--- src/rtl/chip8_sprite_draw.sv ---
// rtl/chip8_sprite_draw.sv - CHIP-8 DXYN sprite draw engine (XOR blit into 64x32 display buffer)
module chip8_sprite_draw #(
    parameter logic [11:0] DISPLAY_BASE = 12'hF00
) (
    input  logic        clk,
    input  logic        reset,
    input  logic        start,
    input  logic [11:0] sprite_addr,
    input  logic [7:0]  x,
    input  logic [7:0]  y,
    input  logic [3:0]  n,
    output logic        busy,
    output logic        done,
    output logic        collision,
    output logic        mem_read,
    output logic [11:0] mem_read_addr,
    input  logic [7:0]  mem_read_data,
    input  logic        mem_read_ack,
    output logic        mem_write,
    output logic [11:0] mem_write_addr,
    output logic [7:0]  mem_write_data
);

    localparam logic [3:0] IDLE = 4'd0;
    localparam logic [3:0] RD_S = 4'd1;
    localparam logic [3:0] WT_S = 4'd2;
    localparam logic [3:0] RD_L = 4'd3;
    localparam logic [3:0] WT_L = 4'd4;
    localparam logic [3:0] WR_L = 4'd5;
    localparam logic [3:0] RD_R = 4'd6;
    localparam logic [3:0] WT_R = 4'd7;
    localparam logic [3:0] WR_R = 4'd8;
    localparam logic [3:0] DONE = 4'd9;

    logic [3:0]  state;
    logic [11:0] spr_base;
    logic [5:0]  xo;
    logic [4:0]  yo;
    logic [3:0]  n_rows;
    logic [3:0]  row;
    logic [7:0]  spr;
    logic [7:0]  old;

    logic [15:0] shifted;
    logic [7:0]  pat_l;
    logic [7:0]  pat_r;
    logic [4:0]  disp_row;
    logic [2:0]  col_l;
    logic [2:0]  col_r;
    logic [11:0] addr_l;
    logic [11:0] addr_r;
    logic [3:0]  row_adv_state;
    logic        unused_hi;

    // Coordinates are taken mod 64/32, so the upper bits of Vx/Vy never matter.
    assign unused_hi = ^{x[7:6], y[7:5]};

    // One wide shift yields both halves: the left byte's pattern in the top,
    // the spill into the next byte column in the bottom.
    assign shifted  = {spr, 8'h00} >> xo[2:0];
    assign pat_l    = shifted[15:8];
    assign pat_r    = shifted[7:0];
    assign disp_row = yo + {1'b0, row};
    assign col_l    = xo[5:3];
    assign col_r    = col_l + 3'd1;
    assign addr_l   = DISPLAY_BASE + {4'd0, disp_row, col_l};
    assign addr_r   = DISPLAY_BASE + {4'd0, disp_row, col_r};

    // Row advance is folded into the final write of each row.
    assign row_adv_state = (({1'b0, row} + 5'd1) < {1'b0, n_rows}) ? RD_S : DONE;

    always_ff @(posedge clk or posedge reset) begin
        if (reset) begin
            state     <= IDLE;
            spr_base  <= 12'd0;
            xo        <= 6'd0;
            yo        <= 5'd0;
            n_rows    <= 4'd0;
            row       <= 4'd0;
            spr       <= 8'd0;
            old       <= 8'd0;
            collision <= 1'b0;
        end else begin
            case (state)
                IDLE: begin
                    if (start) begin
                        spr_base  <= sprite_addr;
                        xo        <= x[5:0];
                        yo        <= y[4:0];
                        n_rows    <= n;
                        row       <= 4'd0;
                        collision <= 1'b0;
                        state     <= (n == 4'd0) ? DONE : RD_S;
                    end
                end
                RD_S: state <= WT_S;
                WT_S: begin
                    if (mem_read_ack) begin
                        spr   <= mem_read_data;
                        state <= RD_L;
                    end
                end
                RD_L: state <= WT_L;
                WT_L: begin
                    if (mem_read_ack) begin
                        old   <= mem_read_data;
                        state <= WR_L;
                    end
                end
                WR_L: begin
                    collision <= collision | (|(old & pat_l));
                    if (xo[2:0] != 3'd0) begin
                        state <= RD_R;
                    end else begin
                        row   <= row + 4'd1;
                        state <= row_adv_state;
                    end
                end
                RD_R: state <= WT_R;
                WT_R: begin
                    if (mem_read_ack) begin
                        old   <= mem_read_data;
                        state <= WR_R;
                    end
                end
                WR_R: begin
                    collision <= collision | (|(old & pat_r));
                    row       <= row + 4'd1;
                    state     <= row_adv_state;
                end
                DONE:    state <= IDLE;
                default: state <= IDLE;
            endcase
        end
    end

    always_comb begin
        mem_read       = 1'b0;
        mem_read_addr  = 12'd0;
        mem_write      = 1'b0;
        mem_write_addr = 12'd0;
        mem_write_data = 8'd0;
        case (state)
            RD_S: begin
                mem_read      = 1'b1;
                mem_read_addr = spr_base + {8'd0, row};
            end
            RD_L: begin
                mem_read      = 1'b1;
                mem_read_addr = addr_l;
            end
            RD_R: begin
                mem_read      = 1'b1;
                mem_read_addr = addr_r;
            end
            WR_L: begin
                mem_write      = 1'b1;
                mem_write_addr = addr_l;
                mem_write_data = old ^ pat_l;
            end
            WR_R: begin
                mem_write      = 1'b1;
                mem_write_addr = addr_r;
                mem_write_data = old ^ pat_r;
            end
            default: ;
        endcase
    end

    assign busy = (state != IDLE) && (state != DONE);
    assign done = (state == DONE);

endmodule
--- config.mk ---
export PLATFORM = asap7
export DESIGN_NAME = chip8_sprite_draw
export DESIGN_NICKNAME = d
export VERILOG_FILES = /design/src/rtl/chip8_sprite_draw.sv
export SDC_FILE = /design/constraint.sdc
export NUM_CORES = 1
export LEC_CHECK = 0
export ABC_AREA = 1
export BUFFER_PORTS_ARGS = -buffer_cell BUFx2_ASAP7_75t_R
export CORE_AREA = 0.8 0.8 13 13.2
export CORNER = BC
export DETAILED_ROUTE_END_ITERATION = 7
export DIE_AREA = 0 0 13.8 14
export PLACE_DENSITY_LB_ADDON = 0.15
export SLEW_MARGIN = 20
export SYNTH_ARGS = -nofsm -noshare
export SYNTH_HDL_FRONTEND = slang
export SYNTH_SLANG_ARGS = --single-unit
--- constraint.sdc ---
# times in ps, capacitances in fF
create_clock -name clk -period 235 [get_ports clk]
set_clock_uncertainty 20 [all_clocks]
set_input_delay 11.75 -clock clk [delete_from_list [all_inputs] [get_ports clk]]
set_output_delay 11.75 -clock clk [all_outputs]
set_load 10 [all_outputs]
==> impl_metrics.ini, run 1 <==
[sta]
slew_viol_final = 0
max_freq_mhz = 3360
fin_hold_ws_ps = 0.666
worst_slew_pin_slew_ps = 130
fin_crit_sh = 1.27
finalHoldViolations = 0
period_needed_ps = 298
rsz0062_at_grt = true
relSlewSlack = 0.593
setup-violations-final = 29
fin_ws_ps = -63.1

[final_layout]
diodes = 0
layout_common_cells = 190 x BUFx2, 66 x BUFx3, 59 x NOR2x1, 52 x DFFASRHQNx1, 52 x TIEHIx1
final_common_cell = BUFx2
drive_above_1_share = 0.537
final_util = 0.631
area_growth_pct = 57.7
fin_nets = 863

[synth]
synth-async-reset-ratio = 1.00
yosys.area.top_type = DFFASRHQNx1
synth_seq_cells = 52
synth_top_cell_area_share = 0.334
avgSynthCellArea_sq_um = 0.126
netlist_instances = 470
synth_ff_type = DFFASRHQNx1
yosysSeqAreaShare = 0.334
synthTopCellsByArea = DFFASRHQNx1 33%, NOR2x1 12%, AO21x1 7.8%
yosysWarnings = 1
syn_area_sq_um = 59.1
ys_types = 41

[floorplanning]
die_h_um = 14
coreArea_sq_um = 148
io_pins = 81
rows = 45
dieArea_sq_um = 193
die_w_um = 13.8
initial_core_util = 0.400

[clocking]
path_clk_slew_ps = 25
tritoncts = done
numCtsBuffers = 5
htreeDepth = 2
clk_path_buf_depth = 2
clock_latency_ps = 47
clock_sinks = 52
clock-root-buffer = BUFx4

[power_and_ir_drop]
p_leak_nw = 57.5
power_frac_comb = 0.754
irDropWorstVdd_v = 0.00835
power.internal_mw = 2.04
power_switching_mw = 1.90
power-per-cell-area_mw_per_mm2 = 42400
p_seq_frac = 0.196
p_clk_frac = 0.049
sw_frac_of_total = 0.482

[routing]
drtAntennaViolNets = 0
num_vias = 5445
wl_m4_um = 109
wl_per_cell_um = 1.66
wl_m3_um = 746
first_pass_iters = 4
drtIter0Drc = 115
finalWirelength_um = 1500
m2Wirelength_um = 613
drc = 0
vias_per_cell = 6.02

[min_path]
hp-class = in2async

[critical_path]
startpoint = row[0]
cp-end-kind = output pin
critPathKind = reg2out
crit_fanout = 4
crit_required_ps = 203
r2r_start = xo[0]
critPathLaunchType = flop
arrival_ps = 266

[placed_design]
io_buffers = 75
gp_congestion = 0.547
pre_cts_ws_ps = -18.8
dp_hpwl_um = 1030

[global_routing]
grt_overflow = 0
grt_max_degree = 53
grt_pass1_wl_um = 2430
track_usage = 0.0960
grt_pass1_vias = 5249

[status]
violations = negative setup slack
status = complete, but fails checks

[run]
cap_violations = 0
[synthesized netlist by cell type (all sizes together) (3+ instances only)]
| cell type | instances |
|---|---|
| NOR2 | 85 |
| INV | 61 |
| AO21 | 53 |
| DFFASRHQN | 52 |
| NAND2 | 31 |
| OA21 | 28 |
| OAI21 | 26 |
| BUF | 23 |
| AOI21 | 19 |
| AND2 | 16 |
| AND3 | 16 |
| XOR2 | 9 |
| AO32 | 8 |
| NOR3 | 8 |
| FA | 5 |
| XNOR2 | 5 |
| AO22 | 4 |
| OR2 | 3 |
[state kept, by name, indices dropped and copies added (netlist names)]
signal,flops
spr_base,12
old,8
xo,6
collision,1
spr,8
row,4
yo,5
n_rows,4
state,4
[repair_timing]
| action | 4_1_cts | 5_1_grt |
|---|---|---|
| endpoints found under the hold margin | 99 | 1 |
| resized for setup | 159 | 18 |
| gates cloned | 1 | 0 |
| pin swaps | 47 | 48 |
| hold buffers | 151 | 1 |
| setup endpoints to repair | 34 | 42 |
| setup buffers | 28 | 5 |
[metal layers]
metal  global-route usage  share of wire
M2                  0.223           0.41
M3                  0.203           0.50
M4                 0.0171          0.072
M5                 0.0218          0.023
M6                      0              0
M7                      0              0
[stage by stage]
step | cell area [sq um] | TNS, ps | power (mW) | std cells
6_report | 93.2 | -1052 | 3.95 | 905
5_1_grt | 93.2 | -1317 | 4.07 | 905
4_1_cts | 92.1 | -1114 | 3.88 | 901
3_5_place_dp | 72.3 | -103 | 3.13 | 713
3_3_place_gp | 72.3 | -87.6 | 3.12 | 713
2_1_floorplan | 61.7 | -86.5 | 2.68 | 521
[power groups by stage]
stage          Combinational [mW]  Clock [mW]  Sequential, mW
3_5_place_dp                 2.36           0           0.768
5_1_grt                      3.08       0.204           0.786
6_report                     2.98       0.195           0.775
4_1_cts                      2.91       0.199           0.770
3_3_place_gp                 2.36           0           0.768
2_1_floorplan                1.92           0           0.764
[cell families (layout without fill, tap and decap cells)]
| kind of cell | count (synthesis) | after routing | share of synthesized area |
|---|---|---|---|
| xor gates and xnor gates | 14 | 14 | 0.0385 |
| buffers and inverters | 84 | 378 | 0.0800 |
| other | 1 | 52 | 0.000741 |
| AOI/OAI and AO/OA | 146 | 146 | 0.260 |
| adders and majority gates | 7 | 7 | 0.0217 |
| and+or+nand+nor | 166 | 166 | 0.265 |
| DFF | 52 | 52 | 0.334 |
[cell type report]
| cell class | instances | area [sq um] |
|---|---|---|
| repair buffers | 308 | 27.6 |
| repair inverters | 1 | 0.0875 |
| flip-flops and latches | 52 | 19.7 |
| multi-input cells | 333 | 36.8 |
| clock buffers | 5 | 0.510 |
| well taps | 90 | 2.62 |
| clock inverters | 3 | 0.554 |
| inverters | 61 | 3.02 |
| tie cells | 52 | 2.27 |
| fillers | 773 | 54.5 |
[critical path: stages (launching register included)]
cell	delay, ps
DFFASRHQNx1	54
OR2x2	22
FAx1	15
INVx1	11
BUFx3	17
FAx1	39
AO32x1	25
AO21x2	20
BUFx6f	16
[final timing paths]
path	slack, ps	to	cells after the start
setup reg to reg	3	collision	12
hold reg to reg	23	collision	1
min in group clk	3	yo[0]	6
max in group asynchronous	163	spr_base[3]	5
setup / recovery	-63	mem_read_addr[2]	8
hold / removal	0.7	spr[3]	5
Note: power is estimated with default switching activity, not from simulation.
==> inputs of run 2 (changes only) <==
Settings changed: CELL_PAD_IN_SITES_DETAIL_PLACEMENT from default to 1, CELL_PAD_IN_SITES_GLOBAL_PLACEMENT from default to 2, CORE_AREA 0.8 0.8 13 13.2 to 0.8 0.8 14.3 14.5, DIE_AREA 0 0 13.8 14 to 0 0 15.1 15.3.
==> run 2 against run 1 <==
  * The run still ends with negative setup slack unresolved
  * Global-route usage fell by 0.33 points
  * Setup slack got worse by 3.4 ps
  * Sequential share of layout area fell by 0.42 points
  * Wire length rose by 15%
  * Largest power group unchanged
==> impl_metrics.ini, run 2 (same netlist as run 1, synthesis figures left out) <==
[global_routing]
grt_pass1_vias = 5554
track_usage = 0.0928
m2_usage = 0.209
grt_pass1_wl_um = 2720
use_m3 = 0.203
m4_usage = 0.0210
grt_overflow = 0
grt_max_degree = 53
top_usage_layer = M2

[power_and_ir_drop]
p_seq_frac = 0.187
power-per-cell-area_mw_per_mm2 = 43700
power_frac_comb = 0.766
total_power_mw = 4.15
power.internal_mw = 2.21
p_leak_nw = 59.6
sw_frac_of_total = 0.469
irDropWorstVdd_v = 0.00912
p_clk_frac = 0.047
power_switching_mw = 1.95

[clocking]
clock-root-buffer = BUFx4
clk_path_buf_depth = 2
path_clk_slew_ps = 22
numCtsBuffers = 5
htreeDepth = 2
clock_sinks = 52
tritoncts = done
clock_latency_ps = 47

[critical_path]
arrival_ps = 270
critPathLaunchType = flop
crit_fanout = 3
crit_required_ps = 203
critPathKind = reg2out
cp-end-kind = output pin

[placed_design]
gp_congestion = 0.564
io_buffers = 75
pre_cts_ws_ps = -34.5
dp_hpwl_um = 1190
placedCellCount = 724

[sta]
period_needed_ps = 302
fin_ws_ps = -66.5
fin_crit_sh = 1.28
finalHoldViolations = 0
rsz0062_at_grt = true
relSlewSlack = 0.526
max_freq_mhz = 3320
worst_slew_pin_slew_ps = 152
setup-violations-final = 33
fin_hold_ws_ps = 3.34
slew_viol_final = 0

[routing]
m2Wirelength_um = 731
first_pass_iters = 3
drtIter0Drc = 100
wl_per_cell_um = 1.86
num_vias = 5554
vias_per_cell = 5.98
wl_m3_um = 878
wl_m4_um = 93
drc = 0
finalWirelength_um = 1730
drtAntennaViolNets = 0

[floorplanning]
die_w_um = 15.1
coreArea_sq_um = 182
rows = 50
dieArea_sq_um = 231
die_h_um = 15.3
initial_core_util = 0.325
io_pins = 81

[final_layout]
area_growth_pct = 60.9
fin_cells = 929
diodes = 0
largest_register = spr_base
drive_above_1_share = 0.537
top_regs = spr_base: 12 flops, old: 8 flops, spr: 8 flops
fin_nets = 878
largest_reg_flops = 12
layout_common_cells = 196 x BUFx2, 69 x BUFx3, 64 x NOR2x1, 52 x DFFASRHQNx1, 52 x TIEHIx1
final_common_cell = BUFx2

[run]
cap_violations = 0

[status]
status = complete, but fails checks
violations = negative setup slack

[min_path]
hp-class = in2reg
[run 2: cell types whose count changed in the layout (fill, tap and decap cells not counted), moves of 2 or more]
cell / delta
NOR2x2: -5
INVx5: -3
AND3x1: +2
NOR2x1: +5
BUFx12f: +6
BUFx2: +6
BUFx6f: -3
BUFx3: +3
BUFx4f: +3
INVx2: +2
[run 2: cell type report]
type                       count  area [sq um]
tie                           52          2.27
inverter                      61          2.96
sequential                    52          19.7
clock inverter                 1        0.0875
timing repair buffer         323          29.7
multi-input combinational    334          36.6
tap                          100          2.92
fill                        1360          86.5
clock buffer                   6         0.744
[run 2: power by group through the flow]
stage	logic, mW	clock network (mW)	registers, mW
3_3_place_gp	2.38	0	0.771
4_1_cts	3.04	0.200	0.774
6_report	3.18	0.197	0.776
2_1_floorplan	1.92	0	0.764
5_1_grt	3.30	0.209	0.790
3_5_place_dp	2.39	0	0.773
[run 2: path summary, 6_finish.rpt]
path,cells after the start,to,startpoint,slack (ps)
max in group asynchronous,6,spr[4],reset,140
min in group asynchronous,6,state[2],reset,9
min,6,state[3],start,3
max reg2reg,12,collision,xo[0],1
max,8,mem_read_addr[2],row[0],-67
min reg2reg,1,collision,collision,23
[run 2: through the flow]
step                      area [sq um]   util  setup TNS, ps
after floorplan                   61.7      -          -86.5
after global placement            72.8  0.401           -212
after detailed placement          72.8  0.401           -234
after CTS                         92.6  0.510          -1187
after global routing              95.1  0.524          -1496
final                             95.1  0.524          -1165
[run 2: repair_timing]
action | CTS | global route
hold endpoints to repair | 103 | 4
resized for setup | 143 | 29
hold buffers | 154 | 3
endpoints found under the setup margin | 33 | 42
pin swaps | 44 | 44
gates cloned | 1 | 1
setup buffers | 32 | 16
[run 2: critical path, stage by stage, from the launching register on]
cell and delay (ps):
DFFASRHQNx1 48, OR2x2 21, FAx1 15, INVx1 15, BUFx3 18, FAx1 45, AO32x1 27, AO21x2 19
BUFx6f 16
[run 2: routing by layer]
metal	up-vias	share of wire
M6	0	0
M2	3127	0.42
M3	206	0.51
M7	-	0
M5	0	0.015
M1	2190	-
M4	31	0.054
==> inputs of run 3 (changes only) <==
Settings changed: HOLD_SLACK_MARGIN from default to 6.0, SLEW_MARGIN 20 to default.
==> run 3 against run 2 <==
  * The run still ends with negative setup slack unresolved
  * Die area unchanged
  * Total power up 0.32%
  * Hold slack better by 3.7 ps
  * Highest routed layer unchanged
  * Largest power group unchanged
  * Cell count up 4.0%
  * Critical path type unchanged
==> impl_metrics.ini, run 3 (same netlist as run 1, synthesis figures left out) <==
[critical_path]
worst-path-stages = 8
critical_path.top_delay_family = adder cells
crit_required_ps = 203
critPathLaunchType = flop
crit_buf_inv = 3
crit_fanout = 3
crit_chain = OR2x2 -> FAx1 -> INVx1 -> BUFx3 -> FAx1 -> AO32x1 -> AO21x2 -> BUFx6f
worstReg2RegEnd = collision
worstRegToRegCells = 12
r2r_slack_ps = 2
arrival_ps = 269
crit_slowest_cell = DFFASRHQNx1
cp-end-kind = output pin
critical_path.max_stage_delay_ps = 48
r2r_start = xo[0]
crit_top_cell = FAx1
critPathKind = reg2out

[routing]
drc = 0
drtIter0Drc = 115
finalWirelength_um = 1800
vias_per_cell = 5.93
num_vias = 5729
wl_per_cell_um = 1.86
first_pass_iters = 4
drtAntennaViolNets = 0

[global_routing]
m2_usage = 0.207
m4_usage = 0.0232
use_m3 = 0.203
grt_overflow = 0
track_usage = 0.0929
grt_pass1_wl_um = 2710
top_usage_layer = M2
grt_max_degree = 53
grt_pass1_vias = 5484

[sta]
fin_tns_setup_ps = -1177
rsz0062_at_grt = true
fin_ws_ps = -66.2
fin_crit_sh = 1.28
period_needed_ps = 301
worst_slew_pin_slew_ps = 144
max_freq_mhz = 3320
fin_hold_ws_ps = 7.05
setup-violations-final = 33
relSlewSlack = 0.551
slew_viol_final = 0
finalHoldViolations = 0

[power_and_ir_drop]
irDropWorstVdd_v = 0.00861
power-per-cell-area_mw_per_mm2 = 42600
p_leak_nw = 61.4
total_power_mw = 4.16

[placed_design]
dp_hpwl_um = 1190
io_buffers = 75
placedCellCount = 724
place_area_sq_um = 72.8
gp_congestion = 0.564

[run]
cap_violations = 0

[min_path]
hold_end = n_rows[2]
hold_path.startpoint = n[2]
hp-class = in2reg
hold_depth = 6

[clocking]
path_clk_slew_ps = 23
clock_sinks = 52
htreeDepth = 2
clk_path_buf_depth = 2
clock-root-buffer = BUFx4
clock_latency_ps = 46
numCtsBuffers = 5
tritoncts = done

[final_layout]
top_regs = spr_base: 12 flops, old: 8 flops, spr: 8 flops
largest_reg_flops = 12
drive_above_1_share = 0.558
area_growth_pct = 65.6
fin_cells = 966
diodes = 0
layout_common_cells = 229 x BUFx2, 74 x BUFx3, 64 x NOR2x1, 52 x DFFASRHQNx1, 52 x TIEHIx1
fin_nets = 915
largest_register = spr_base
final_common_cell = BUFx2
stdcell_area_sq_um = 97.8

[status]
status = complete, but fails checks
violations = negative setup slack

[floorplanning]
die_w_um = 15.1
rows = 50
dieArea_sq_um = 231
coreArea_sq_um = 182
io_pins = 81
initial_core_util = 0.325
die_h_um = 15.3
## run 3: cell count changes in the layout (fill, tap and decap cells not counted), sizes merged
cell  previous run  this run
BUF            329       366
## run 3: worst max path at each step
stage | startpoint | to | slack [ps]
2_1_floorplan | row[0] | mem_read_addr[11] | -19
4_1_cts | row[0] | mem_read_addr[2] | -67
3_3_place_gp | row[0] | mem_read_addr[8] | -33
6_report | row[0] | mem_read_addr[2] | -66
3_5_place_dp | row[0] | mem_read_addr[8] | -34
5_1_grt | row[0] | mem_read_addr[2] | -75
## run 3: cell type report
type	instances	area, sq um
Fill cell	1402	83.7
Sequential cell	52	19.7
Clock inverter	1	0.0875
Timing Repair Buffer	360	32.4
Inverter	61	2.99
Tie cell	52	2.27
Clock buffer	6	0.744
Multi-Input combinational cell	334	36.7
Tap cell	100	2.92
## run 3: per-stage QoR
step | setup WS (ps) | util
6_report | -66.2 | 0.539
5_1_grt | -75.5 | 0.539
4_1_cts | -67.2 | 0.510
3_5_place_dp | -34.5 | 0.401
3_3_place_gp | -32.8 | 0.401
2_1_floorplan | -19.0 | -
## run 3: layer usage
layer / wire (um) / share of wire / vias to the layer above
M6: 0 / 0 / 0
M7: 0 / 0 / -
M1: - / - / 2263
M2: 728 / 0.41 / 3216
M3: 932 / 0.52 / 212
M5: 23 / 0.013 / 0
M4: 111 / 0.062 / 38
## run 3: repair_timing
action	in CTS	in global routing
setup endpoints to repair	33	40
cloned	1	1
hold buffers	154	37
pin swaps	44	44
endpoints found under the hold margin	103	21
gates resized for setup	143	31
setup buffers	32	18
## run 3: worst min-delay path, delay by kind of cell
family	cells	cell delay [ps]
buf+inv	5	60
compound gates	1	15
## run 3: where the power goes
part	switching [mW]	leakage (nW)	internal, mW
Clock	0.114	0.674	0.0831
Sequential	0.220	5.96	0.556
Combinational	1.62	54.8	1.57
